This run uses the ASAP7 PDK with modified .lib files. The gates' delay, capacitance and power values were changed, so the results differ from those of the original ASAP7. The other PDK files (.lef, .gds, wire RC) are unchanged.

===== config.mk =====
export PLATFORM = asap7
export DESIGN_NAME = gate_bist
export DESIGN_NICKNAME = d
export VERILOG_FILES = /design/src/rtl/gate_bist_pkg.sv /design/src/rtl/gate_bist_vecgen.sv /design/src/rtl/gate_bist.sv
export SDC_FILE = /design/constraint.sdc
export NUM_CORES = 1
export LEC_CHECK = 0
export ABC_AREA = 1
export BC_NLDM_LIB_FILES = /design/modified/asap7sc7p5t_AO_RVT_FF_nldm_211120.lib /design/modified/asap7sc7p5t_INVBUF_RVT_FF_nldm_220122.lib /design/modified/asap7sc7p5t_OA_RVT_FF_nldm_211120.lib /design/modified/asap7sc7p5t_SIMPLE_RVT_FF_nldm_211120.lib /design/modified/asap7sc7p5t_SEQ_RVT_FF_nldm_220123.lib
export BUFFER_PORTS_ARGS = -buffer_cell BUFx2_ASAP7_75t_R
export CAP_MARGIN = 20
export CORE_MARGIN = 1
export CORE_UTILIZATION = 55
export CORNER = BC
export CTS_CLUSTER_SIZE = 40
export DETAILED_ROUTE_END_ITERATION = 7
export GPL_ROUTABILITY_DRIVEN = 1
export PLACE_DENSITY = 0.78
export SYNTH_ARGS = -nofsm -noshare
export SYNTH_HDL_FRONTEND = slang
export SYNTH_SLANG_ARGS = --single-unit

===== constraint.sdc =====
# times in ps, capacitances in fF
create_clock -name clk -period 390 [get_ports clk]
set_input_delay 39 -clock clk [delete_from_list [all_inputs] [get_ports clk]]
set_output_delay 39 -clock clk [all_outputs]
set_load 1 [all_outputs]

===== src/rtl/gate_bist_pkg.sv =====
// Shared types and constants for the gate_bist engine: FSM state encoding and
// expected-output truth tables for the 2-input gates in the basic-gate library.
package gate_bist_pkg;

  typedef enum logic [1:0] {
    ST_IDLE = 2'd0,
    ST_RUN  = 2'd1,
    ST_DONE = 2'd2
  } state_t;

  // Bit k is the expected gate output for input vector k ({b,a} = k).
  localparam logic [3:0] TT_AND  = 4'b1000;
  localparam logic [3:0] TT_OR   = 4'b1110;
  localparam logic [3:0] TT_XOR  = 4'b0110;
  localparam logic [3:0] TT_NAND = 4'b0111;
  localparam logic [3:0] TT_NOR  = 4'b0001;

  localparam int SETTLE_W = 4;

endpackage


===== src/rtl/gate_bist_vecgen.sv =====
// Vector index and settle timer for gate_bist: holds each vector for SETTLE+1
// cycles and strobes 'sample' on the final cycle of each hold.
module gate_bist_vecgen
  import gate_bist_pkg::*;
#(
  parameter int N_IN   = 2,
  parameter int SETTLE = 1
) (
  input  logic            clk,
  input  logic            rst,
  input  logic            clear,
  input  logic            en,
  output logic [N_IN-1:0] stim,
  output logic [N_IN-1:0] idx,
  output logic            sample,
  output logic            last
);

  localparam logic [SETTLE_W-1:0] SETTLE_T = SETTLE_W'(SETTLE);
  localparam logic [N_IN-1:0]     IDX_MAX  = {N_IN{1'b1}};

  logic [SETTLE_W-1:0] timer;

  assign sample = en && (timer == SETTLE_T);
  assign last   = sample && (idx == IDX_MAX);
  // The gate sees vector 0 whenever no run is active.
  assign stim   = en ? idx : '0;

  always_ff @(posedge clk or posedge rst) begin
    if (rst) begin
      idx   <= '0;
      timer <= '0;
    end else if (clear) begin
      idx   <= '0;
      timer <= '0;
    end else if (sample) begin
      timer <= '0;
      // No wrap inside a run: the final sample parks the index at 0.
      idx   <= last ? '0 : idx + N_IN'(1);
    end else if (en) begin
      timer <= timer + SETTLE_W'(1);
    end
  end

endmodule


===== src/rtl/gate_bist.sv =====
// Stimulus-and-check engine for a small combinational gate: walks all input
// vectors, compares the response against TRUTH and reports pass/count/first fail.
// Optional GATE_BIST_STOP_ON_FAIL_EN ends the run at the first mismatch.
module gate_bist
  import gate_bist_pkg::*;
#(
  parameter int                    N_IN   = 2,
  parameter int                    SETTLE = 1,
  parameter logic [(1<<N_IN)-1:0]  TRUTH  = 4'b1110
) (
  input  logic            clk,
  input  logic            rst,
  input  logic            start,
  output logic [N_IN-1:0] stim,
  input  logic            resp,
  output logic            busy,
  output logic            done,
  output logic            pass,
  output logic [N_IN:0]   err_count,
  output logic [N_IN-1:0] fail_vec
);

  // 'state' is the observable FSM state for checkers bound to this module.
  state_t          state, state_nxt;
  logic            run_en;
  logic            accept;
  logic            sample;
  logic            last;
  logic            mismatch;
  logic            stop_hit;
  logic            to_done;
  logic [N_IN-1:0] idx;

  assign run_en   = (state == ST_RUN);
  assign accept   = (state == ST_IDLE) && start;
  assign mismatch = sample && (resp != TRUTH[idx]);
  assign to_done  = run_en && (state_nxt == ST_DONE);
  assign busy     = run_en;
  assign done     = (state == ST_DONE);

`ifdef GATE_BIST_STOP_ON_FAIL_EN
  assign stop_hit = mismatch;
`else
  assign stop_hit = 1'b0;
`endif

  gate_bist_vecgen #(
    .N_IN   (N_IN),
    .SETTLE (SETTLE)
  ) u_vecgen (
    .clk    (clk),
    .rst    (rst),
    .clear  (accept),
    .en     (run_en),
    .stim   (stim),
    .idx    (idx),
    .sample (sample),
    .last   (last)
  );

  always_ff @(posedge clk or posedge rst) begin
    if (rst) state <= ST_IDLE;
    else     state <= state_nxt;
  end

  always_comb begin
    state_nxt = state;
    case (state)
      ST_IDLE: if (start) state_nxt = ST_RUN;
      ST_RUN:  if (last || stop_hit) state_nxt = ST_DONE;
      ST_DONE: state_nxt = ST_IDLE;
      default: state_nxt = ST_IDLE;
    endcase
  end

  always_ff @(posedge clk or posedge rst) begin
    if (rst) begin
      err_count <= '0;
      fail_vec  <= '0;
      pass      <= 1'b0;
    end else if (accept) begin
      err_count <= '0;
      fail_vec  <= '0;
      pass      <= 1'b0;
    end else if (run_en) begin
      if (mismatch) begin
        err_count <= err_count + (N_IN+1)'(1);
        if (err_count == '0) fail_vec <= idx;
      end
      // The final compare lands on the same edge, so fold it into the verdict.
      if (to_done) pass <= !(mismatch || (err_count != '0));
    end
  end

endmodule


===== asap7_excerpts/config.mk =====
# From asap7/config.mk (excerpt)
# The design's config.mk overrides what is set with ?=.
export DONT_USE_CELLS          = *x1p*_ASAP7* *xp*_ASAP7*
export DONT_USE_CELLS          += SDF* ICG*
export MIN_ROUTING_LAYER       ?= M2
export MIN_CLK_ROUTING_LAYER   ?= M4
export MAX_ROUTING_LAYER       ?= M7

===== asap7_excerpts/tech.lef =====
# From asap7/lef/asap7_tech_1x_201209.lef (excerpt)
LAYER M1
  TYPE ROUTING ;
  DIRECTION VERTICAL ;
  PITCH 0.036 ;
  WIDTH 0.018 ;
END M1
LAYER M2
  TYPE ROUTING ;
  DIRECTION HORIZONTAL ;
  WIDTH 0.018 ;
  PITCH 0.045 0.036 ;
END M2
LAYER M3
  TYPE ROUTING ;
  DIRECTION VERTICAL ;
  PITCH 0.036 ;
  WIDTH 0.018 ;
END M3
LAYER M4
  TYPE ROUTING ;
  DIRECTION HORIZONTAL ;
  PITCH 0.048 ;
  WIDTH 0.024 ;
END M4
LAYER M5
  TYPE ROUTING ;
  DIRECTION VERTICAL ;
  PITCH 0.048 ;
  WIDTH 0.024 ;
END M5
LAYER M6
  TYPE ROUTING ;
  DIRECTION HORIZONTAL ;
  PITCH 0.064 ;
  WIDTH 0.032 ;
END M6
LAYER M7
  TYPE ROUTING ;
  DIRECTION VERTICAL ;
  PITCH 0.064 ;
  WIDTH 0.032 ;
  TYPE ROUTING ;
  DIRECTION VERTICAL ;
END M7
# From asap7/lef/asap7sc7p5t_28_R_1x_220121a.lef (excerpt)
SITE asap7sc7p5t
  CLASS CORE ;
  SIZE 0.054 BY 0.270 ;
END asap7sc7p5t

===== asap7_excerpts/setRC.tcl =====
# From asap7/setRC.tcl (excerpt)
# Resistance in kohm and capacitance in fF, per um of wire. Final timing uses extracted values instead.
set_layer_rc -layer M2 -resistance 4.62311E-02 -capacitance 1.84542E-01
set_layer_rc -layer M3 -resistance 3.63251E-02 -capacitance 1.53955E-01
set_layer_rc -layer M4 -resistance 2.03083E-02 -capacitance 1.89434E-01
set_layer_rc -layer M5 -resistance 1.93005E-02 -capacitance 1.71593E-01
set_layer_rc -layer M6 -resistance 1.18619E-02 -capacitance 1.76146E-01
set_layer_rc -layer M7 -resistance 1.25311E-02 -capacitance 1.47030E-01
set_wire_rc -signal -resistance 3.23151E-02 -capacitance 1.73323E-01
set_wire_rc -clock -resistance 5.13971E-02 -capacitance 1.44549E-01

===== asap7_excerpts/modified/cells.lib =====
/* modified .lib: these are not the original PDK's values */
/* Excerpt of the modified library that the flow read. It holds, for a selection of cell families,
   the type with the most total area after synthesis. It also covers part of the worst setup path
   after synthesis. Some of that path's arcs have their delay table, with only the index points near
   the path's slews and loads. Further tables are examples, with their first few index points only.
   Units and nominal conditions, the same in each file, are given once. Other cells, attributes and
   tables are omitted. */
/* /design/modified/asap7sc7p5t_AO_RVT_FF_nldm_211120.lib (modified) */
library (asap7sc7p5t_AO_RVT_FF_nldm_211120) {
  delay_model : table_lookup;
  capacitive_load_unit (1,ff);
  leakage_power_unit : "1pW";
  time_unit : "1ps";
  voltage_unit : "1V";
  input_threshold_pct_fall : 50;
  input_threshold_pct_rise : 50;
  nom_voltage : 0.77;
  output_threshold_pct_fall : 50;
  output_threshold_pct_rise : 50;
  slew_lower_threshold_pct_fall : 10;
  slew_lower_threshold_pct_rise : 10;
  slew_upper_threshold_pct_fall : 90;
  slew_upper_threshold_pct_rise : 90;
  lu_table_template (delay_template_7x7_x1) {
    variable_1 : input_net_transition;
    variable_2 : total_output_net_capacitance;
  }
  cell (AO21x1_ASAP7_75t_R) {
    area : 0.08748;
    leakage_power () {
      value : 55.7703;
    }
    pin (Y) {
      direction : output;
      function : "(A1 * A2) + (B)";
      timing () {
        related_pin : "A1";
        timing_sense : positive_unate;
        timing_type : combinational;
        cell_rise (delay_template_7x7_x1) {
          index_1 ("5, 10");
          index_2 ("0.72, 1.44");
          values ( \
            "14.2744, 16.9077", \
            "15.2908, 17.9284" \
          );
        }
      }
    }
    pin (A1) {
      direction : input;
      capacitance : 0.477406;
      rise_capacitance : 0.477406;
      fall_capacitance : 0.47093;
    }
    pin (A2) {
      direction : input;
      capacitance : 0.488313;
      rise_capacitance : 0.488313;
      fall_capacitance : 0.488181;
    }
    pin (B) {
      direction : input;
      capacitance : 0.488537;
      rise_capacitance : 0.48265;
      fall_capacitance : 0.488537;
    }
  }
}
/* /design/modified/asap7sc7p5t_INVBUF_RVT_FF_nldm_220122.lib (modified) */
library (asap7sc7p5t_INVBUF_RVT_FF_nldm_211120) {
  lu_table_template (delay_template_7x7_x1) {
    variable_1 : input_net_transition;
    variable_2 : total_output_net_capacitance;
  }
  cell (INVx1_ASAP7_75t_R) {
    area : 0.04374;
    leakage_power () {
      value : 23.4837;
    }
    pin (Y) {
      direction : output;
      function : "!A";
    }
    pin (A) {
      direction : input;
      capacitance : 0.670042;
      rise_capacitance : 0.670004;
      fall_capacitance : 0.670042;
    }
  }
  cell (INVx4_ASAP7_75t_R) {
    area : 0.08748;
    pin (Y) {
      direction : output;
      function : "!A";
      timing () {
        related_pin : "A";
        timing_sense : negative_unate;
        timing_type : combinational;
        cell_rise (delay_template_7x7_x1) {
          index_1 ("20, 40, 80");
          index_2 ("2.88, 5.76");
          values ( \
            "9.37121, 12.7223", \
            "12.4188, 16.8459", \
            "16.645, 22.6912" \
          );
        }
        cell_fall (delay_template_7x7_x1) {
          index_1 ("20, 40, 80");
          index_2 ("2.88, 5.76");
          values ( \
            "7.98571, 11.1377", \
            "9.99201, 14.2501", \
            "12.3622, 17.9815" \
          );
        }
      }
    }
    pin (A) {
      direction : input;
      capacitance : 2.54143;
      rise_capacitance : 2.54143;
      fall_capacitance : 2.53782;
    }
  }
}
/* /design/modified/asap7sc7p5t_OA_RVT_FF_nldm_211120.lib (modified) */
library (asap7sc7p5t_OA_RVT_FF_nldm_211120) {
  lu_table_template (delay_template_7x7_x1) {
    variable_1 : input_net_transition;
    variable_2 : total_output_net_capacitance;
  }
  power_lut_template (power_template_7x7_x1) {
    variable_1 : input_transition_time;
    variable_2 : total_output_net_capacitance;
  }
  cell (OAI21x1_ASAP7_75t_R) {
    area : 0.11664;
    leakage_power () {
      value : 49.4503;
    }
    pin (Y) {
      direction : output;
      function : "(!A1 * !A2) + (!B)";
      timing () {
        related_pin : "A2";
        timing_sense : negative_unate;
        timing_type : combinational;
        cell_fall (delay_template_7x7_x1) {
          index_1 ("10, 20, 40");
          index_2 ("1.44, 2.88, 5.76, 11.52");
          values ( \
            "6.2947, 8.43055, 12.6503, 21.0204", \
            "7.41257, 9.75725, 14.1321, 22.5074", \
            "9.03587, 11.8105, 16.6636, 25.5163" \
          );
        }
      }
      internal_power () {
        related_pin : "B";
        when : "(!A1 * A2)";
        rise_power (power_template_7x7_x1) {
          index_1 ("5, 10, 20");
          index_2 ("0.72, 1.44, 2.88");
          values ( \
            "0.551447, 0.56211, 0.57694", \
            "0.538672, 0.545106, 0.558702", \
            "0.538825, 0.543708, 0.548795" \
          );
        }
      }
    }
    pin (A1) {
      direction : input;
      capacitance : 1.00376;
      rise_capacitance : 1.00376;
      fall_capacitance : 0.992185;
    }
    pin (A2) {
      direction : input;
      capacitance : 0.873925;
      rise_capacitance : 0.872864;
      fall_capacitance : 0.873925;
    }
    pin (B) {
      direction : input;
      capacitance : 1.1169;
      rise_capacitance : 1.1164;
      fall_capacitance : 1.1169;
    }
  }
}
/* /design/modified/asap7sc7p5t_SIMPLE_RVT_FF_nldm_211120.lib (modified) */
library (asap7sc7p5t_SIMPLE_RVT_FF_nldm_250407) {
  lu_table_template (delay_template_7x7) {
    variable_1 : input_net_transition;
    variable_2 : total_output_net_capacitance;
  }
  power_lut_template (power_template_7x7) {
    variable_1 : input_transition_time;
    variable_2 : total_output_net_capacitance;
  }
  cell (AND3x1_ASAP7_75t_R) {
    area : 0.08748;
    cell_leakage_power : 46.4273;
    leakage_power () {
      value : 46.4273;
    }
    pin (Y) {
      direction : output;
      function : "(A * B * C)";
    }
    pin (A) {
      direction : input;
      capacitance : 0.509591;
      rise_capacitance : 0.508889;
      fall_capacitance : 0.509591;
    }
    pin (B) {
      direction : input;
      capacitance : 0.477709;
      rise_capacitance : 0.477709;
      fall_capacitance : 0.468995;
    }
    pin (C) {
      direction : input;
      capacitance : 0.503425;
      rise_capacitance : 0.503425;
      fall_capacitance : 0.494113;
    }
  }
  cell (AND3x4_ASAP7_75t_R) {
    area : 0.20412;
    pin (Y) {
      direction : output;
      function : "(A * B * C)";
      timing () {
        related_pin : "A";
        timing_sense : positive_unate;
        timing_type : combinational;
        cell_fall (delay_template_7x7) {
          index_1 ("10, 20");
          index_2 ("2.88, 5.76");
          values ( \
            "13.629, 15.4196", \
            "16.0575, 17.8451" \
          );
        }
      }
    }
    pin (A) {
      direction : input;
      capacitance : 0.846503;
      rise_capacitance : 0.844919;
      fall_capacitance : 0.846503;
    }
    pin (B) {
      direction : input;
      capacitance : 0.811754;
      rise_capacitance : 0.811754;
      fall_capacitance : 0.786575;
    }
    pin (C) {
      direction : input;
      capacitance : 0.839428;
      rise_capacitance : 0.839428;
      fall_capacitance : 0.813384;
    }
  }
  cell (NAND2x2_ASAP7_75t_R) {
    area : 0.1458;
    pin (Y) {
      direction : output;
      function : "(!A) + (!B)";
      timing () {
        related_pin : "A";
        timing_sense : negative_unate;
        timing_type : combinational;
        cell_rise (delay_template_7x7) {
          index_1 ("5, 10");
          index_2 ("5.76, 11.52");
          values ( \
            "11.8636, 18.5628", \
            "13.3283, 20.0481" \
          );
        }
      }
      timing () {
        related_pin : "B";
        timing_sense : negative_unate;
        timing_type : combinational;
        cell_rise (delay_template_7x7) {
          index_1 ("10, 20");
          index_2 ("1.44, 2.88");
          values ( \
            "6.89298, 8.73645", \
            "8.84816, 11.2794" \
          );
        }
      }
    }
    pin (A) {
      direction : input;
      capacitance : 1.57432;
      rise_capacitance : 1.57432;
      fall_capacitance : 1.52714;
    }
    pin (B) {
      direction : input;
      capacitance : 1.66632;
      rise_capacitance : 1.66346;
      fall_capacitance : 1.66632;
    }
  }
  cell (NAND3x1_ASAP7_75t_R) {
    area : 0.16038;
    cell_leakage_power : 70.956;
    leakage_power () {
      value : 70.956;
    }
    pin (Y) {
      direction : output;
      function : "(!A) + (!B) + (!C)";
      internal_power () {
        related_pin : "C";
        rise_power (power_template_7x7) {
          index_1 ("5, 10");
          index_2 ("0.72, 1.44, 2.88");
          values ( \
            "1.179, 1.18127, 1.18258", \
            "1.16027, 1.16238, 1.16753" \
          );
        }
      }
    }
    pin (A) {
      direction : input;
      capacitance : 1.06551;
      rise_capacitance : 1.0622;
      fall_capacitance : 1.06551;
    }
    pin (B) {
      direction : input;
      capacitance : 1.03647;
      rise_capacitance : 1.03647;
      fall_capacitance : 1.00281;
    }
    pin (C) {
      direction : input;
      capacitance : 1.00006;
      rise_capacitance : 1.00006;
      fall_capacitance : 0.962782;
    }
  }
  cell (NOR2x2_ASAP7_75t_R) {
    area : 0.1458;
    cell_leakage_power : 55.049;
    leakage_power () {
      value : 55.049;
    }
    pin (Y) {
      direction : output;
      function : "(!A * !B)";
      timing () {
        related_pin : "A";
        timing_sense : negative_unate;
        timing_type : combinational;
        cell_rise (delay_template_7x7) {
          index_1 ("5, 10, 20");
          index_2 ("1.44, 2.88, 5.76");
          values ( \
            "8.05905, 10.3343, 14.777", \
            "9.47717, 11.8316, 16.3013", \
            "11.3084, 14.1247, 19.0852" \
          );
        }
      }
    }
    pin (A) {
      direction : input;
      capacitance : 1.58123;
      rise_capacitance : 1.52909;
      fall_capacitance : 1.58123;
    }
    pin (B) {
      direction : input;
      capacitance : 1.66993;
      rise_capacitance : 1.66993;
      fall_capacitance : 1.66677;
    }
  }
  cell (OR4x2_ASAP7_75t_R) {
    area : 0.11664;
    cell_leakage_power : 62.1649;
    leakage_power () {
      value : 62.1649;
    }
    pin (Y) {
      direction : output;
      function : "(A) + (B) + (C) + (D)";
      timing () {
        related_pin : "A";
        timing_sense : positive_unate;
        timing_type : combinational;
        cell_rise (delay_template_7x7) {
          index_1 ("5, 10, 20");
          index_2 ("1.44, 2.88, 5.76");
          values ( \
            "13.2629, 15.8077, 20.3993", \
            "15.0422, 17.5862, 22.1893", \
            "17.9007, 20.4777, 25.1062" \
          );
        }
      }
    }
    pin (A) {
      direction : input;
      capacitance : 0.663523;
      rise_capacitance : 0.663523;
      fall_capacitance : 0.662363;
    }
    pin (B) {
      direction : input;
      capacitance : 0.62011;
      rise_capacitance : 0.608296;
      fall_capacitance : 0.62011;
    }
    pin (C) {
      direction : input;
      capacitance : 0.6178;
      rise_capacitance : 0.605482;
      fall_capacitance : 0.6178;
    }
    pin (D) {
      direction : input;
      capacitance : 0.636012;
      rise_capacitance : 0.622173;
      fall_capacitance : 0.636012;
    }
  }
  cell (TIEHIx1_ASAP7_75t_R) {
    area : 0.04374;
    cell_leakage_power : 0.475665;
    leakage_power () {
      value : 0.475665;
    }
    pin (H) {
      direction : output;
      function : "1";
    }
  }
  cell (XOR2x2_ASAP7_75t_R) {
    area : 0.16038;
    cell_leakage_power : 129.33;
    leakage_power () {
      value : 129.33;
    }
    pin (Y) {
      direction : output;
      function : "(A * !B) + (!A * B)";
      timing () {
        related_pin : "A";
        timing_sense : non_unate;
        timing_type : combinational;
        cell_rise (delay_template_7x7) {
          index_1 ("5, 10, 20");
          index_2 ("1.44, 2.88");
          values ( \
            "25.1139, 27.9245", \
            "26.7091, 29.5243", \
            "29.4835, 32.3011" \
          );
        }
      }
    }
    pin (A) {
      direction : input;
      capacitance : 0.85641;
      rise_capacitance : 0.790098;
      fall_capacitance : 0.85641;
    }
    pin (B) {
      direction : input;
      capacitance : 0.930296;
      rise_capacitance : 0.930296;
      fall_capacitance : 0.924672;
    }
  }
}
/* /design/modified/asap7sc7p5t_SEQ_RVT_FF_nldm_220123.lib (modified) */
library (asap7sc7p5t_SEQ_RVT_FF_nldm_220123) {
  lu_table_template (delay_template_7x7) {
    variable_1 : input_net_transition;
    variable_2 : total_output_net_capacitance;
  }
  power_lut_template (passive_power_template_7x1) {
    variable_1 : input_transition_time;
  }
  cell (DFFASRHQNx1_ASAP7_75t_R) {
    area : 0.37908;
    leakage_power () {
      value : 167.79;
    }
    pin (QN) {
      direction : output;
      function : "IQN";
      timing () {
        related_pin : "CLK";
        timing_sense : non_unate;
        timing_type : rising_edge;
        cell_rise (delay_template_7x7) {
          index_1 ("5, 10");
          index_2 ("2.88, 5.76, 11.52");
          values ( \
            "42.601, 51.5047, 66.6507", \
            "44.0067, 52.9086, 68.0886" \
          );
        }
      }
    }
    pin (CLK) {
      direction : input;
      capacitance : 0.493089;
      rise_capacitance : 0.493089;
      fall_capacitance : 0.492899;
      internal_power () {
        when : "(!D * !RESETN * !SETN * !QN)";
        rise_power (passive_power_template_7x1) {
          index_1 ("5, 10, 20");
          values ( \
            "0.5352, 0.527456, 0.519955" \
          );
        }
      }
    }
    pin (D) {
      direction : input;
      capacitance : 0.61096;
      rise_capacitance : 0.61096;
      fall_capacitance : 0.608101;
    }
    pin (RESETN) {
      direction : input;
      capacitance : 0.786851;
      rise_capacitance : 0.786851;
      fall_capacitance : 0.784297;
    }
    pin (SETN) {
      direction : input;
      capacitance : 1.14117;
      rise_capacitance : 1.13887;
      fall_capacitance : 1.14117;
    }
    ff (IQN,IQNN) {
      clear : "!SETN";
      clocked_on : "CLK";
      next_state : "!D";
      preset : "!RESETN";
    }
  }
}

# results with the modified .lib
# [The excerpt's cells in the synthesized netlist]
[synth_cell_usage] cell="DFFASRHQNx1" n=14 total_area_um2=5.307
[synth_cell_usage] cell="OAI21x1" n=11 total_area_um2=1.283
[synth_cell_usage] cell="NAND3x1" n=5 total_area_um2=0.802
[synth_cell_usage] cell="INVx1" n=16 total_area_um2=0.700
[synth_cell_usage] cell="NAND2x2" n=4 total_area_um2=0.583
[synth_cell_usage] cell="NOR2x2" n=4 total_area_um2=0.583
[synth_cell_usage] cell="AND3x1" n=6 total_area_um2=0.525
[synth_cell_usage] cell="AND3x4" n=2 total_area_um2=0.408
[synth_cell_usage] cell="XOR2x2" n=2 total_area_um2=0.321
[synth_cell_usage] cell="AO21x1" n=3 total_area_um2=0.262
[synth_cell_usage] cell="INVx4" n=2 total_area_um2=0.175
[synth_cell_usage] cell="OR4x2" n=1 total_area_um2=0.117
[synth_cell_usage] cell="TIEHIx1" n=1 total_area_um2=0.044
[synth_cell_usage] cell="other types (8)" n=22 total_area_um2=1.968
[synth_cell_usage] cell="all cells" n=93 total_area_um2=13.078

# [Cell delays on the worst setup path before layout]
# No wires, ideal clock.
[synth_launch] path_type="flip-flop to flip-flop" launch_clk_at_ps=0.0
[synth_path_arcs] cell="DFFASRHQNx1" arc="CLK to QN" edges="rise to rise" input_transition_ps=0.0 load_cap_fF=4.11 arc_delay_ps=45.0 out_arrival_ps=45.0
[synth_path_arcs] cell="INVx4" arc="A to Y" edges="rise to fall" input_transition_ps=31.7 load_cap_fF=3.19 arc_delay_ps=9.6 out_arrival_ps=54.5
[synth_path_arcs] cell="AND3x4" arc="A to Y" edges="fall to fall" input_transition_ps=11.9 load_cap_fF=3.66 arc_delay_ps=14.6 out_arrival_ps=69.1
[synth_path_arcs] cell="NAND2x2" arc="A to Y" edges="fall to rise" input_transition_ps=7.4 load_cap_fF=6.82 arc_delay_ps=13.8 out_arrival_ps=82.9
[synth_path_arcs] cell="OAI21x1" arc="A2 to Y" edges="rise to fall" input_transition_ps=22.2 load_cap_fF=5.94 arc_delay_ps=14.7 out_arrival_ps=97.6
[synth_path_arcs] cell="INVx4" arc="A to Y" edges="fall to rise" input_transition_ps=23.4 load_cap_fF=4.41 arc_delay_ps=11.8 out_arrival_ps=109.4
[synth_path_arcs] cell="OAI21x1" arc="A2 to Y" edges="rise to fall" input_transition_ps=14.1 load_cap_fF=1.67 arc_delay_ps=7.1 out_arrival_ps=116.5
[synth_path_arcs] cell="NAND2x2" arc="B to Y" edges="fall to rise" input_transition_ps=10.6 load_cap_fF=0.61 arc_delay_ps=5.9 out_arrival_ps=122.4
[synth_capture] arrival_time_ps=122.4 required_time_ps=376.4 path_slack_ps=254.0

# results with the modified .lib
==> results.cfg <==
[outcome]
result_of_the_run = finished clean

[placed_design]
dp_slack_ps = 245
numPortBuffers = 13
dp_hpwl_um = 167
gp_congestion = 0.488
post_dp_cell_area_um2 = 15.6

[timing]
report.final.setup_viol = 0
timing_hold_violations_final = 0
achievable-frequency_mhz = 5660
clock_skew_ps = 1.31
max-slew-margin-rel_pct = 71.0
holdWs_ps = 24.6
drv_slew = 0
worst_margin_slew_ps = 92.7
final_critical_path_time_including_i_o_delays_and_setup_ps = 177
min_period_over_period_pct = 45.3
rsz0062_at_grt = no
final_critical_path_setup_slack_ps = 213
setup_tns_ps = 0

[floorplan]
ioPinCount = 14
starting_density_pct = 59.3
die_height_um = 6.88
die_width_um = 6.88
number_of_core_rows = 17
die_area_um2 = 47.3
core_um2 = 22.1

[critical_path]
cp.arrival_ps = 138
startpoint_type = register
cp_data_required_time_ps = 351
critical_path.endpoint_type = output port
setup.worst_path.class = reg2out
max_fanout_on_critical_path = 5

[global_route]
grt_pass1_wl_um = 348
grt_max_degree = 15
grt_pass1_vias = 784
grt_usage_pct = 5.64
grt_overflow_total = 0

[clock_tree]
clock_sinks = 14
cts.repair.resized = 0
clock_latency_on_the_worst_skew_pair_ps = 35
hold_buffers = 0
h-tree-depth = 1
tritoncts = built
postCtsSetupBuffers = 0
clockBufferDepth = 2
number_of_buffers_created_by_cts = 3
clock_root_buffer = BUFx2_ASAP7_75t_R
clk_transition_reported_paths_ps = 21

[routing]
drc = 0
drtPass1Iterations = 2
wl_um = 198
wire_per_inst_um = 1.26
detailroute.via_count = 826
detail_routed_via_count_per_cell = 5.26
drt_first_iter_violations = 21
ant_nets = 0

[logic_synthesis]
synthTopCellsByArea = DFFASRHQNx1_ASAP7_75t_R, OAI21x1_ASAP7_75t_R, NAND3x1_ASAP7_75t_R
netlist_instances = 93
area_share_of_the_largest_cell_type_after_synthesis_pct = 40.6
synth_flop_cell = DFFASRHQNx1_ASAP7_75t_R
synth-warning-count = 1
yosys_register_bits = 14
synth_sequential_area_ratio_pct = 40.6
synthesis.area_per_instance_um2 = 0.141
synthesis.area_um2 = 13.1
synth_cell_type_count = 21
async_reset_ff_share_pct = 100
synth_top_cell_by_area = DFFASRHQNx1_ASAP7_75t_R

[cells_and_area]
antennaDiodeCount = 0
layout-area-overhead-vs-synth_pct = 22.2
drive_gt1_share_pct = 32.5
final_nets = 128
postLayoutCellArea_um2 = 16.0
most-common-layout-cells = INVx1_ASAP7_75t_R, BUFx2_ASAP7_75t_R, DFFASRHQNx1_ASAP7_75t_R, TIEHIx1_ASAP7_75t_R, OAI21x1_ASAP7_75t_R
layout.filler_cells = 113

[flow_run]
max-cap-violations = 0

[power]
p_per_area_nw_per_um2 = 24600
p_leak_uw = 0.00611
irDropWorstVdd_uv = 9310
fin_total_pwr_uw = 394

[worst_hold_path]
hold_path_class = in2async
flip-flops by register name, indices dropped and copies added, names as in the netlist:
| register | cells |
|---|---|
| err_count | 3 |
| fail_vec | 2 |
| pass | 1 |
| state | 2 |
| u_vecgen.idx | 2 |
| u_vecgen.timer | 4 |
critical path, cell delays in order, from the launching register on:
cell and delay [ps]:
DFFASRHQNx1_ASAP7_75t_R 46, INVx1_ASAP7_75t_R 26, AND3x1_ASAP7_75t_R 16, BUFx2_ASAP7_75t_R 14
routing by layer:
layer  GRT usage, %  vias up  wire, µm
M7                0        -         0
M6                0        0         0
M5             1.66        0         4
M4             2.06       10        19
M3             10.3       54        96
M2             13.5      427        78
M1                -      335         -
metrics by stage:
| step | cells | utilization, % |
|---|---|---|
| 2_1_floorplan | 106 | - |
| 3_3_place_gp | 153 | 70.7 |
| 3_5_place_dp | 153 | 70.7 |
| 4_1_cts | 157 | 72.4 |
| 5_1_grt | 157 | 72.4 |
| 6_report | 157 | 72.4 |
Yosys cell counts (2+ instances only):
| cell | number |
|---|---|
| AND2x2_ASAP7_75t_R | 5 |
| AND3x1_ASAP7_75t_R | 6 |
| AND3x4_ASAP7_75t_R | 2 |
| AO21x1_ASAP7_75t_R | 3 |
| DFFASRHQNx1_ASAP7_75t_R | 14 |
| INVx1_ASAP7_75t_R | 16 |
| INVx4_ASAP7_75t_R | 2 |
| NAND2x1_ASAP7_75t_R | 8 |
| NAND2x2_ASAP7_75t_R | 4 |
| NAND3x1_ASAP7_75t_R | 5 |
| NOR2x1_ASAP7_75t_R | 4 |
| NOR2x2_ASAP7_75t_R | 4 |
| OAI21x1_ASAP7_75t_R | 11 |
| XOR2x2_ASAP7_75t_R | 2 |
layout make-up:
| type | count | area, µm² | area share (%) |
|---|---|---|---|
| multi-input combinational | 58 | 6.72 | 42.1 |
| tie | 14 | 0.612 | 3.83 |
| clock buffer | 4 | 0.394 | 2.46 |
| tap | 34 | 0.991 | 6.20 |
| inverter | 20 | 1.01 | 6.30 |
| timing repair buffer | 13 | 0.948 | 5.93 |
| sequential | 14 | 5.31 | 33.2 |
final timing paths:
check | cells past startpoint | endpoint | slack (ps) | from
setup / recovery | 3 | stim[0] | 213 | u_vecgen.idx[0]
hold / removal | 2 | fail_vec[0] | 25 | rst
setup reg to reg | 6 | fail_vec[0] | 242 | state[1]
hold reg to reg | 1 | u_vecgen.timer[3] | 34 | u_vecgen.timer[3]
max in group asynchronous | 2 | u_vecgen.timer[2] | 347 | rst
min in group clk | 1 | u_vecgen.timer[3] | 34 | u_vecgen.timer[3]
power breakdown:
| group | switching, µW | total, µW | internal (µW) |
|---|---|---|---|
| registers | 22.1 | 147 | 125 |
| logic | 94.0 | 202 | 108 |
| clock network | 17.8 | 44.4 | 26.6 |
| total | 134 | 394 | 260 |
cells by family after synthesis:
kind of cell / synth area share, %
other: 0.334
AOI/OAI and AO/OA: 13.8
and+or+nand+nor: 35.1
xor gates and xnor gates: 2.45
DFF: 40.6
buffers and inverters: 7.69
No activity file was read; power rests on OpenSTA's default activity.
